File: config.mk
export PLATFORM = ihp-sg13g2
export DESIGN_NAME = ram_stream_reader
export DESIGN_NICKNAME = d
export VERILOG_FILES = /design/src/rtl/ram_stream_pkg.sv /design/src/rtl/ram_stream_fifo2.sv /design/src/rtl/ram_stream_reader.sv
export SDC_FILE = /design/constraint.sdc
export NUM_CORES = 1
export LEC_CHECK = 0
export BUFFER_PORTS_ARGS = -buffer_cell sg13g2_buf_2
export CORE_MARGIN = 35
export CORE_UTILIZATION = 31
export CTS_CLUSTER_SIZE = 8
export DETAILED_ROUTE_END_ITERATION = 10
export PLACE_DENSITY = 0.55
export SLEW_MARGIN = 20
export SYNTH_ARGS = -nofsm -noshare
export SYNTH_HDL_FRONTEND = slang
export SYNTH_SLANG_ARGS = --single-unit
File: constraint.sdc
create_clock -name clk -period 4 [get_ports clk]
set_input_delay 0.6 -clock clk [delete_from_list [all_inputs] [get_ports clk]]
set_output_delay 0.6 -clock clk [all_outputs]
set_load 0.02 [all_outputs]
File: src/rtl/ram_stream_pkg.sv
// Shared state encoding and RAM timing constants for the RAM stream reader.
package ram_stream_pkg;
  typedef enum logic [1:0] {
    S_IDLE  = 2'd0,
    S_RUN   = 2'd1,
    S_DRAIN = 2'd2
  } state_t;

  localparam int RD_LATENCY = 1;
  localparam int FIFO_DEPTH = 2;
endpackage

File: src/rtl/ram_stream_fifo2.sv
// Two-entry FIFO holding RAM read data until the stream consumer accepts it.
module ram_stream_fifo2 #(
  parameter int WIDTH = 32
) (
  input  logic             i_clk,
  input  logic             i_reset,
  input  logic             i_push,
  input  logic [WIDTH-1:0] i_din,
  input  logic             i_pop,
  output logic [WIDTH-1:0] o_dout,
  output logic             o_full,
  output logic             o_empty,
  output logic [1:0]       o_count
);
  logic [WIDTH-1:0] r_mem [2];
  logic             r_wr;
  logic             r_rd;
  logic [1:0]       r_cnt;

  always_ff @(posedge i_clk) begin
    if (!i_reset) begin
      r_mem[0] <= '0;
      r_mem[1] <= '0;
      r_wr     <= 1'b0;
      r_rd     <= 1'b0;
      r_cnt    <= 2'd0;
    end else begin
      if (i_push) begin
        r_mem[r_wr] <= i_din;
        r_wr        <= ~r_wr;
      end
      if (i_pop) r_rd <= ~r_rd;
      r_cnt <= r_cnt + {1'b0, i_push} - {1'b0, i_pop};
    end
  end

  assign o_dout  = r_mem[r_rd];
  assign o_full  = (r_cnt == 2'd2);
  assign o_empty = (r_cnt == 2'd0);
  assign o_count = r_cnt;
endmodule

File: src/rtl/ram_stream_reader.sv
// Burst reader: streams count words from a 1-cycle-latency RAM starting at base.
// Optional bounds check against ram_length: RAM_STREAM_READER_BOUNDS_CHECK_EN.
module ram_stream_reader
  import ram_stream_pkg::*;
#(
  parameter int WIDTH = 32,
  parameter int DEPTH = 10
) (
  input  logic             clk,
  input  logic             reset,
  input  logic             start,
  input  logic [31:0]      base,
  input  logic [31:0]      count,
  output logic             busy,
  output logic             done,
  output logic             error,
  input  logic [31:0]      ram_length,
  output logic [31:0]      ram_address,
  output logic [WIDTH-1:0] ram_din,
  output logic             ram_we,
  output logic             ram_oe,
  input  logic [WIDTH-1:0] ram_dout,
  output logic [WIDTH-1:0] m_data,
  output logic             m_valid,
  input  logic             m_ready,
  output logic             m_last
);
  state_t              r_state;
  logic [31:0]         r_addr;
  logic [31:0]         r_remain;
  logic [31:0]         r_beats;
  logic [RD_LATENCY:1] r_rd_vld;
  logic                r_done;
  logic                r_err;

  logic                w_issue;
  logic                w_pop;
  logic                w_push;
  logic                w_empty;
  logic                w_full_unused;
  logic                w_reject;
  logic [1:0]          w_fcnt;
  logic [2:0]          w_level;
  logic [RD_LATENCY:0] w_vld_pipe;
  logic                w_unused_depth;

  assign w_unused_depth = DEPTH[0];

`ifdef RAM_STREAM_READER_BOUNDS_CHECK_EN
  assign w_reject = ({1'b0, base} + {1'b0, count}) > {1'b0, ram_length};
`else
  logic w_unused_len;
  assign w_reject     = 1'b0;
  assign w_unused_len = ^ram_length;
`endif

  // Credit: words that will sit in the FIFO after this edge plus reads
  // still in the RAM pipe must leave room for one more issue.
  assign w_pop      = m_valid & m_ready;
  assign w_level    = {1'b0, w_fcnt} + 3'($countones(r_rd_vld)) - {2'b00, w_pop};
  assign w_issue    = (r_state == S_RUN) && (w_level < 3'(FIFO_DEPTH));
  assign w_vld_pipe = {r_rd_vld, w_issue};
  assign w_push     = w_vld_pipe[RD_LATENCY];

  always_ff @(posedge clk) begin
    if (!reset) begin
      r_state  <= S_IDLE;
      r_addr   <= '0;
      r_remain <= '0;
      r_beats  <= '0;
      r_rd_vld <= '0;
      r_done   <= 1'b0;
      r_err    <= 1'b0;
    end else begin
      r_done   <= 1'b0;
      r_err    <= 1'b0;
      r_rd_vld <= w_vld_pipe[RD_LATENCY-1:0];
      if (w_pop) r_beats <= r_beats - 32'd1;
      case (r_state)
        S_IDLE: begin
          if (start) begin
            if (count == 32'd0) begin
              r_done <= 1'b1;
            end else if (w_reject) begin
              r_err <= 1'b1;
            end else begin
              r_state  <= S_RUN;
              r_addr   <= base;
              r_remain <= count;
              r_beats  <= count;
            end
          end
        end
        S_RUN: begin
          if (w_issue) begin
            r_addr   <= r_addr + 32'd1;
            r_remain <= r_remain - 32'd1;
            if (r_remain == 32'd1) r_state <= S_DRAIN;
          end
        end
        S_DRAIN: begin
          if (w_pop && m_last) begin
            r_state <= S_IDLE;
            r_done  <= 1'b1;
          end
        end
        default: r_state <= S_IDLE;
      endcase
    end
  end

  ram_stream_fifo2 #(.WIDTH(WIDTH)) u_fifo (
    .i_clk   (clk),
    .i_reset (reset),
    .i_push  (w_push),
    .i_din   (ram_dout),
    .i_pop   (w_pop),
    .o_dout  (m_data),
    .o_full  (w_full_unused),
    .o_empty (w_empty),
    .o_count (w_fcnt)
  );

  assign busy        = (r_state != S_IDLE);
  assign done        = r_done;
  assign error       = r_err;
  assign ram_address = r_addr;
  assign ram_oe      = w_issue;
  assign ram_we      = 1'b0;
  assign ram_din     = '0;
  assign m_valid     = ~w_empty;
  assign m_last      = m_valid && (r_beats == 32'd1);
endmodule

[Word level (Yosys, flattened, before mapping)]
Memories as Yosys holds them, arrays and structs flattened. A register that Yosys moved wholly into a read port is not among the register bits.
Index checks and enable logic that the tools add are counted.
Word-level totals
  register bits: 104
  bits in writable memories: 64
  input port bits: 132
  output and inout port bits: 103
  word-level logic and storage cells: 73
  memories kept: 1
Cells by class
  add/subtract/negate cells: 7
  $lt $le $gt $ge: 1
  equality and inequality tests: 9
  multiplexer cells: 31
  bitwise gates (word level): 4
  reduce and logical (&&, ||, !) cells: 11
Memories
  u_fifo.r_mem: words 2, bits a word 32, read ports 1, clocked after Yosys merged registers in 1, wr ports 2, RTL line ram_stream_fifo2.sv:15  | logic [WIDTH-1:0] r_mem [2];
Operators with widths (number)
  32-bit two-way mux: 11
  32-bit one-hot mux with 2 select lines: 2
  32-bit by 1-bit equality test with 1-bit output, second input constant: 2
  32-bit by 1-bit subtractor with 32-bit output, second input constant: 2
  32-bit by 1-bit adder with 32-bit output, second input constant: 1
  32-bit zero test: 1
  32-bit OR reduction: 1
  1-bit two-way mux: 11
  2-bit two-way mux: 5
  2-bit inequality test, second input constant: 4
  2-bit one-hot mux with 3 select lines: 1
  5-bit AND reduction: 1
  2-bit zero test: 2
  4-bit AND reduction: 1
  2-bit nonzero test: 2
  2-bit by 1-bit adder with 3-bit output: 1
  1-bit logical AND: 3
  3-bit by 2-bit < comparator with 1-bit output, second input constant: 1
  1-bit NOT: 3
  3-bit by 1-bit subtractor with 3-bit output: 1
  2-bit by 1-bit adder with 2-bit output: 1
  2-bit by 1-bit equality test with 1-bit output, second input constant: 1
  2-bit equality test, second input constant: 1
  2-bit by 1-bit inequality test with 1-bit output, second input constant: 1
  3 further kinds: 3

[Longest topological paths before layout]
Gate-level depths: netlist of the first run.
  depth in word-level cells: 8
  mapped depth: 11

[Hierarchy]
From an unflattened synthesis of the first run, not the netlist that was laid out.
Unflattened totals
  cell total of the unflattened synthesis: 1170
  area, all modules: 18208.1 sq um
By module, submodules not included
  ram_stream_reader: instances 1, cells an instance 863, area each 12017.4 sq um, sequential area each 4898.9 sq um
  ram_stream_fifo2: instances 1, cells an instance 307, area each 6190.7 sq um, sequential area each 3380.2 sq um

[Least setup slack after synthesis of the first run]
Ideal clock, no wire load.
  path type: in2reg
  start: in count[17]
  end: reg r_remain[7]
  library setup time: 0.138 ns
  arrival time: 1.558 ns
  required time: 3.862 ns
  path slack: 2.304 ns
  cell stages on the path: 8
  path buffers: 3
  path through: nor4_1 > nand4_1 > o21ai_1 > buf_2 > nand2_2 > buf_4 > buf_8 > a221oi_1
On the way
  longest elaborated chain between the ends: 3
RTL lines
  start, declared: RTL line ram_stream_reader.sv:13  | input logic [31:0] count,
  32-bit zero test: RTL line ram_stream_reader.sv:82  | if (count == 32'd0) begin
  2-bit inequality test (no source line)
  4-bit AND reduction (no source line)
  end signal, assigned: RTL line ram_stream_reader.sv:89  | r_remain <= count;
  end signal, assigned: RTL line ram_stream_reader.sv:97  | r_remain <= r_remain - 32'd1;
  end, declared: RTL line ram_stream_reader.sv:30  | logic [31:0] r_remain;
Every way passes these cells.
A chain may end at the register's enable or synchronous reset.

==> results of run 1 <==
-- cell usage after synthesis --
cell type and number:
buf_8 2, nand2_2 3, nor2b_1 8, and4_1 5, tiehi 1, nor3_1 44
nand4_1 13, nand2_1 70, a21oi_1 92, mux2_1 37, a21o_1 10, dfrbpq_1 169
and3_1 3, and2_1 38, nor4_1 31, buf_4 9, tielo 1, nand2b_1 11
buf_16 1, or4_1 7, buf_2 17, nand3b_1 5, nor2_2 2, nand3_1 56
buf_1 107, xnor2_1 10, nor2_1 57, inv_1 105, o21ai_1 154, a221oi_1 6
nor4_2 7, or2_1 28, or3_1 9, xor2_1 18, a22oi_1 63
-- state kept, by name, summed over array words and instances, names as in the netlist, named ones only --
register        count
u_fifo.r_mem       64
r_beats            32
r_remain           32
ram_address        32
r_state             2
u_fifo.o_count      2
done                1
r_rd_vld            1
u_fifo.r_rd         1
u_fifo.r_wr         1
-- routing by layer --
metal,global-route usage (%),vias to the layer above,part of all wire (%)
Metal5,0,-,0
Metal4,0.0518,0,1.8
Metal3,10.3,137,45
Metal2,14.7,4124,53
Metal1,-,4803,-
-- logic make-up (layout without fill, tap and decap cells) --
logic type / after synthesis / count (layout) / synth area share [%]
buffers and inverters: 241 / 432 / 9.64
and+or+nand+nor: 397 / 397 / 20.5
muxes: 37 / 37 / 3.75
xor gates and xnor gates: 28 / 28 / 2.27
DFF: 169 / 169 / 46.2
other: 2 / 203 / 0.0811
AOI/OAI and AO/OA: 325 / 325 / 17.5
-- per-stage QoR --
| stage | cell area [sq um] | utilization [%] | std cells |
|---|---|---|---|
| after floorplan | 19400 | - | 1400 |
| after CTS | 22000 | 39.1 | 1591 |
| after global placement | 20500 | 36.4 | 1533 |
| after global routing | 22000 | 39.1 | 1591 |
| after detailed placement | 20500 | 36.4 | 1533 |
| final | 22000 | 39.1 | 1591 |
-- critical path: stages (launching register included) --
cell and delay [ps]:
dfrbpq_1 320, buf_1 240, buf_1 250, buf_1 270
mux2_1 220, buf_2 100
-- how the worst min path moves through the flow --
| stage | depth (start not counted) | slack, ps | endpoint | start |
|---|---|---|---|---|
| after global routing | 2 | 310 | u_fifo.r_mem[1][18] | u_fifo.r_mem[1][18] |
| after CTS | 2 | 300 | u_fifo.r_mem[1][20] | u_fifo.r_mem[1][20] |
| after floorplan | 2 | 270 | r_remain[30] | r_remain[30] |
| final | 2 | 290 | u_fifo.r_mem[1][15] | u_fifo.r_mem[1][15] |
| after detailed placement | 2 | 290 | u_fifo.r_mem[1][12] | u_fifo.r_mem[1][12] |
| after global placement | 2 | 280 | u_fifo.r_mem[1][21] | u_fifo.r_mem[1][21] |
-- power breakdown --
| group | internal (W) | total (W) | switching [W] |
|---|---|---|---|
| clock network | 0.00119 | 0.00178 | 0.000584 |
| registers | 0.00240 | 0.00246 | 0.0000548 |
| logic | 0.000176 | 0.000483 | 0.000307 |
-- cell type report --
type                            instances  area (sq um)  share of cell area (%)
Clock inverter                          9          49.0                   0.222
Tie cell                              203          1470                    6.69
Clock buffer                           49          1500                    6.83
Inverter                              105           572                    2.60
Sequential cell                       169          8280                    37.6
Multi-Input combinational cell        787          7890                    35.8
Timing Repair Buffer                  269          2260                    10.3
==> impl_metrics.env, run 1 <==
export IMPL_cts_made_buffers=49
export IMPL_n_tap_cell=0
export IMPL_drv_fanout=1
export IMPL_place_gp_congestion=0.536
export IMPL_detailed_place_hpwl_um=37300
export IMPL_p_leak_nw=2220
export IMPL_worstRegToRegCells=10
export IMPL_peakVddDrop_mv=4.84
export IMPL_first_global_vias=9338
export IMPL_holdWs_ps=294
export IMPL_die_area_sq_um=96300
export IMPL_setup_worst_path_class="register to output pin"
export IMPL_cts_root_buf="buf_8"
export IMPL_antenna_found_initial=0
export IMPL_status="complete, but fails checks"
export IMPL_grt_ovfl_total=0
export IMPL_synth_top_area_share_pct=46.2
export IMPL_cts_resized=0
export IMPL_hold_buffers=0
export IMPL_metal3_length_um=21200
export IMPL_reg2reg_from="u_fifo.o_count[0]"
export IMPL_detail_route_wl_per_cell_um=29.3
export IMPL_coreArea_sq_um=56200
export IMPL_route_metal4_wl_um=820
export IMPL_cts_sinks=169
export IMPL_io_buffers=168
export IMPL_hold_path_class="register to register"
export IMPL_final_setup_tns_ps=0
export IMPL_ioPinCount=235
export IMPL_yosysSeqAreaShare_pct=46.2
export IMPL_layout_setup_ws_ps=1630
export IMPL_yosys_top_cells_area="dfrbpq_1 46%, o21ai_1 7.8%, a21oi_1 4.7%"
export IMPL_synth_ff_latch_count=169
export IMPL_drv_slew=0
export IMPL_cts_tree="built"
export IMPL_rows=62
export IMPL_clock_path_buffers=3
export IMPL_final_net_count=1716
export IMPL_area_growth_pct=23.0
export IMPL_clk_latency_ps=380
export IMPL_violations="max-fanout violations"
export IMPL_required_ps=3400
export IMPL_ant_nets=0
export IMPL_setup_viol=0
export IMPL_grt_max_degree=17
export IMPL_postCtsSetupRepairBufs=0
export IMPL_wirelength_metal2_um=24700
export IMPL_die_h_um=310
export IMPL_pre_cts_ws_ps=1290
export IMPL_final_cell_mix="169 x dfrbpq_1, 169 x tiehi, 168 x buf_2"
export IMPL_r2r_setup_slack_ps=1760
export IMPL_synth_cell_types=35
export IMPL_fill_cells=3684
export IMPL_fin_crit_sh_pct=59.3
export IMPL_grt_pass1_wl_um=68200
export IMPL_drc=0
export IMPL_hold_viol=0
export IMPL_period_needed_ps=2370
export IMPL_timing_rr_end="ram_address[8]"
export IMPL_syn_inst=1199
export IMPL_clk_pin_slew_ps=30
export IMPL_n_antenna_cell=0
export IMPL_tightest_slew_ps=536
export IMPL_skew_ps=7.16
export IMPL_clock_fmax_ghz=0.421
export IMPL_viasPerCell=5.70
export IMPL_drt_pre_antenna_iters=4
export IMPL_rsz0062_at_grt="false"
export IMPL_totalPowerFinal_w=0.00472
export IMPL_cp_data_arrival_time_ps=1770
export IMPL_yosys_area_top_type="dfrbpq_1"
export IMPL_die_width_um=310
export IMPL_grt_usage_pct=6.15
export IMPL_syn_area_per_cell_sq_um=14.9
export IMPL_power_density_nw_per_um2=214
export IMPL_start_kind="register"
export IMPL_drive_gt1_share_pct=14.4
export IMPL_synth_area_sq_um=17900
export IMPL_end_kind="output pin"
export IMPL_drtIter0Drc=419
export IMPL_max_cap_violations=0
export IMPL_wl_um=46700
export IMPL_via_count=9064
export IMPL_yosysWarningCount=1
export IMPL_initial_core_util_pct=31.8
export IMPL_crit_path_max_fanout=8
export IMPL_endpoint="m_data[3]"
export IMPL_slew_headroom_pct=78.6
export IMPL_cts_htree_levels=5
(Power assumes the default switching activity.)
==> run 2: changes to the inputs <==
- clock period: 4 -> 2.45 ns (I/O delays scaled with it)
==> run 2 against run 1 <==
Setup slack lost 1200 ps; sequential share of layout area shrank 0.22 points; hold slack lost 120 ps; global-route usage is essentially flat; via count grew 0.36%; highest routed layer unchanged; critical endpoint is now m_last; the flow still finishes with violations (max-fanout violations); routed wire length grew 0.55%; count of clock-buffer cells in the layout is the same; sequential power grew 63%; clock skew grew 2.5 ps; die area is the same.
==> impl_metrics.env, run 2 (synthesis gave the netlist of run 1 again) <==
export IMPL_required_ps=2080
export IMPL_detailed_place_hpwl_um=37800
export IMPL_final_setup_tns_ps=0
export IMPL_cts_htree_levels=5
export IMPL_grt_ovfl_total=0
export IMPL_ioPinCount=235
export IMPL_grt_pass1_wl_um=68500
export IMPL_initial_core_util_pct=31.8
export IMPL_max_cap_violations=0
export IMPL_clock_fmax_ghz=0.501
export IMPL_die_h_um=310
export IMPL_instances_no_fill=1603
export IMPL_hold_buffers=0
export IMPL_final_net_count=1728
export IMPL_clock_path_buffers=3
export IMPL_end_kind="output pin"
export IMPL_cts_resized=0
export IMPL_cpPeakStageDelay_ps=260
export IMPL_start_kind="register"
export IMPL_drive_gt1_share_pct=15.2
export IMPL_period_needed_ps=2000
export IMPL_cpMostUsedCell="or4_1"
export IMPL_p_leak_nw=2230
export IMPL_status="complete, but fails checks"
export IMPL_via_count=9097
export IMPL_drv_fanout=1
export IMPL_die_area_sq_um=96300
export IMPL_grt_max_degree=17
export IMPL_fin_util_pct=39.4
export IMPL_grt_usage_pct=6.20
export IMPL_coreArea_sq_um=56200
export IMPL_dp_cells=1545
export IMPL_rows=62
export IMPL_largest_reg_flops=64
export IMPL_holdWs_ps=174
export IMPL_drtIter0Drc=520
export IMPL_rsz0062_at_grt="false"
export IMPL_die_width_um=310
export IMPL_place_gp_congestion=0.541
export IMPL_regMostFlops="u_fifo.r_mem"
export IMPL_cts_root_buf="buf_8"
export IMPL_final_cell_mix="180 x buf_2, 169 x dfrbpq_1, 169 x tiehi"
export IMPL_drv_slew=0
export IMPL_n_tap_cell=0
export IMPL_antenna_found_initial=0
export IMPL_wl_um=46900
export IMPL_hold_path_class="primary input to register"
export IMPL_cts_sinks=169
export IMPL_skew_ps=9.68
export IMPL_n_antenna_cell=0
export IMPL_hold_viol=0
export IMPL_fin_crit_sh_pct=81.5
export IMPL_power_density_nw_per_um2=348
export IMPL_postCtsSetupRepairBufs=0
export IMPL_drc=0
export IMPL_slowest_stage="or4_1"
export IMPL_cts_made_buffers=49
export IMPL_detail_route_wl_per_cell_um=29.3
export IMPL_slew_headroom_pct=70.7
export IMPL_cp_buffers_inverters=1
export IMPL_peakVddDrop_mv=5.16
export IMPL_final_area_sq_um=22200
export IMPL_crit_path_max_fanout=5
export IMPL_path_delay_family="simple AND/OR/NAND/NOR gates"
export IMPL_tightest_slew_ps=736
export IMPL_clk_latency_ps=380
export IMPL_path_cells="or4_1 > or4_1 > nand3b_1 > nor3_1 > buf_2"
export IMPL_setup_worst_path_class="register to output pin"
export IMPL_area_growth_pct=23.7
export IMPL_io_buffers=168
export IMPL_cp_data_arrival_time_ps=1630
export IMPL_placed_area_sq_um=20600
export IMPL_violations="max-fanout violations"
export IMPL_viasPerCell=5.67
export IMPL_drt_pre_antenna_iters=4
export IMPL_setup_viol=0
export IMPL_clk_pin_slew_ps=30
export IMPL_layout_commonest_cell="buf_2"
export IMPL_ant_nets=0
export IMPL_cts_tree="built"
export IMPL_first_global_vias=9389
## run 2: changes by cell type in the layout (fill, tap and decap cells not counted), sizes merged
cell,delta
buf,+12
## run 2: final cells by class
type	instances	area, sq um
Clock inverter	9	49.0
Clock buffer	49	1500
Sequential cell	169	8280
Fill cell	3607	34100
Inverter	105	572
Timing Repair Buffer	281	2390
Multi-Input combinational cell	787	7890
Tie cell	203	1470
## run 2: path summary, 6_finish.rpt
| check | from | endpoint | slack (ps) | cells past startpoint |
|---|---|---|---|---|
| worst max register to register | ram_address[7] | ram_address[23] | 750 | 7 |
| worst min register to register | u_fifo.r_mem[1][18] | u_fifo.r_mem[1][18] | 290 | 2 |
| worst min-delay path | ram_dout[18] | u_fifo.r_mem[1][18] | 170 | 3 |
| worst max-delay path | r_beats[20] | m_last | 450 | 5 |
## run 2: per-stage QoR
stage          total power [W]  setup WS [ps]
3_3_place_gp           0.00483            413
3_5_place_dp           0.00484            436
6_report               0.00771            453
4_1_cts                0.00777            396
5_1_grt                0.00800            314
2_1_floorplan          0.00457            977
## run 2: worst min-delay path: stages
cell     delay (ps)
buf_2            60
inv_1            30
o21ai_1          50
## run 2: where the power goes
part / switching, W / total (W) / internal (W)
combinational: 0.000505 / 0.000801 / 0.000296
clock: 0.000946 / 0.00290 / 0.00195
sequential: 0.0000890 / 0.00401 / 0.00393
## run 2: per-layer routing
layer	part of all wire [%]	vias up	GRT usage, %	routed length (um)
Metal5	0	-	0	0
Metal3	46	165	10.3	21400
Metal1	-	4835	-	-
Metal4	2.0	0	0	931
Metal2	52	4097	14.9	24600
==> run 3: changes to the inputs <==
- PLACE_DENSITY: 0.55 -> 0.57
- clock period: 2.45 -> 1.7 ns (I/O delays scaled with it)
==> run 3 against run 2 <==
The run still ends with max-fanout violations unresolved; highest routed layer unchanged; first-iteration DRC count shrank 6.9%; largest power group unchanged; cell area grew 3.5%; setup slack lost 410 ps.
==> impl_metrics.env, run 3 (synthesis gave the netlist of run 1 again) <==
export IMPL_required_ps=1440
export IMPL_peakVddDrop_mv=9.05
export IMPL_drtIter0Drc=484
export IMPL_violations="max-fanout violations"
export IMPL_placed_area_sq_um=21200
export IMPL_drt_pre_antenna_iters=4
export IMPL_cp_data_arrival_time_ps=1400
export IMPL_p_sw_w=0.00223
export IMPL_die_area_sq_um=96300
export IMPL_grt_max_degree=17
export IMPL_clock_fmax_ghz=0.605
export IMPL_antenna_found_initial=0
export IMPL_cts_root_buf="buf_8"
export IMPL_n_tap_cell=0
export IMPL_cts_tree="built"
export IMPL_n_antenna_cell=0
export IMPL_via_count=9231
export IMPL_ant_nets=0
export IMPL_final_area_sq_um=22900
export IMPL_switching_share_pct=19.9
export IMPL_hold_path_class="primary input to register"
export IMPL_end_kind="output pin"
export IMPL_die_h_um=310
export IMPL_place_gp_congestion=0.533
export IMPL_startpoint="r_beats[17]"
export IMPL_tightest_slew_ps=397
export IMPL_r2r_setup_slack_ps=160
export IMPL_initial_core_util_pct=31.8
export IMPL_grt_pass1_wl_um=69000
export IMPL_fin_crit_sh_pct=97.3
export IMPL_start_kind="register"
export IMPL_detail_route_wl_per_cell_um=28.1
export IMPL_skew_ps=7.23
export IMPL_coreArea_sq_um=56200
export IMPL_drv_slew=0
export IMPL_endpoint="m_last"
export IMPL_clock_path_buffers=3
export IMPL_io_buffers=168
export IMPL_wl_um=46900
export IMPL_die_width_um=310
export IMPL_cts_htree_levels=5
export IMPL_viasPerCell=5.54
export IMPL_reg2reg_from="ram_address[9]"
export IMPL_clk_pin_slew_ps=30
export IMPL_clkPwrFrac_pct=37.3
export IMPL_ioPinCount=235
export IMPL_fin_util_pct=40.8
export IMPL_area_growth_pct=28.0
export IMPL_first_global_vias=9625
export IMPL_grt_usage_pct=6.21
export IMPL_holdWs_ps=64.4
export IMPL_final_net_count=1792
export IMPL_drc=0
export IMPL_rsz0062_at_grt="true"
export IMPL_worstRegToRegCells=8
export IMPL_p_seq_share_pct=51.7
export IMPL_clk_latency_ps=380
export IMPL_setup_viol=0
export IMPL_setup_worst_path_class="register to output pin"
export IMPL_power_density_nw_per_um2=488
export IMPL_timing_rr_end="ram_address[22]"
export IMPL_grt_ovfl_total=0
export IMPL_slew_headroom_pct=84.2
export IMPL_crit_path_max_fanout=3
export IMPL_largest_reg_flops=64
export IMPL_hold_viol=0
export IMPL_comb_power_share_pct=11.1
export IMPL_max_cap_violations=0
export IMPL_detailed_place_hpwl_um=38000
export IMPL_layout_commonest_cell="buf_2"
export IMPL_drv_fanout=1
export IMPL_p_leak_nw=2180
export IMPL_cts_sinks=169
export IMPL_p_int_w=0.00896
export IMPL_drive_gt1_share_pct=16.6
export IMPL_period_needed_ps=1650
export IMPL_final_cell_mix="186 x buf_2, 169 x tiehi, 165 x dfrbpq_1"
export IMPL_status="complete, but fails checks"
export IMPL_regMostFlops="u_fifo.r_mem"
export IMPL_rows=62
export IMPL_cts_made_buffers=49
-- run 3: changes by cell type in the layout (fill, tap and decap cells not counted), moves of 2 or more --
cell,change
buf_1,+35
buf_2,+6
buf_4,+10
buf_8,+11
dfrbpq_1,-4
dfrbpq_2,+4
dlygate4sd3_1,+2
-- run 3: cell type report --
type,count,area (sq um)
Clock buffer,49,1500
Clock inverter,9,49.0
Fill cell,3611,33300
Inverter,105,572
Multi-Input combinational cell,787,7900
Sequential cell,169,8290
Tie cell,203,1470
Timing Repair Buffer,345,3140
-- run 3: timing repair --
item / CTS / global route
setup buffers: 7 / 4
setup endpoints to repair: 1 / 3
resized for setup: 4 / 3
hold buffers: 2 / 0
pin swaps: 5 / 4
hold endpoints to repair: 3 / 0
-- run 3: worst min-delay path by stage --
stage	startpoint	endpoint	slack, ps	cells after the start
global route	ram_dout[17]	u_fifo.r_mem[1][17]	10	3
global placement	u_fifo.r_mem[1][21]	u_fifo.r_mem[1][21]	280	2
finish	ram_dout[2]	u_fifo.r_mem[1][2]	60	3
detailed placement	u_fifo.r_mem[1][21]	u_fifo.r_mem[1][21]	290	2
CTS	ram_dout[17]	u_fifo.r_mem[1][17]	1	3
floorplan	r_remain[30]	r_remain[30]	270	2
-- run 3: metrics by stage --
step / setup TNS, ps / setup slack, ps / total power, W / cells
after floorplan: 0 / 227 / 0.00658 / 1400
after global placement: 0 / 30.3 / 0.00704 / 1595
after detailed placement: 0 / 32.3 / 0.00705 / 1596
after CTS: -33.8 / -33.8 / 0.0113 / 1663
after global routing: -49.0 / -49.0 / 0.0116 / 1667
final: 0 / 46.1 / 0.0112 / 1667
-- run 3: layer usage --
metal | wire length, um | global-route usage [%] | up-vias
Metal5 | 0 | 0 | -
Metal4 | 817 | 0.121 | 0
Metal3 | 21000 | 10.3 | 137
Metal2 | 25100 | 14.9 | 4125
Metal1 | - | - | 4969
-- run 3: worst max-delay path: stages (launching register included) --
cell and delay [ps]:
dfrbpq_1 190, or4_1 270, nor4_2 150, nand3b_1 110
buf_4 110, nor3_2 90, buf_8 100
-- run 3: power groups by stage --
stage               combinational, W  sequential, W  clock, W
finish                       0.00124        0.00578   0.00417
global route                 0.00138        0.00580   0.00445
CTS                          0.00124        0.00578   0.00427
detailed placement           0.00122        0.00583         0
global placement             0.00121        0.00582         0
floorplan                   0.000762        0.00582         0
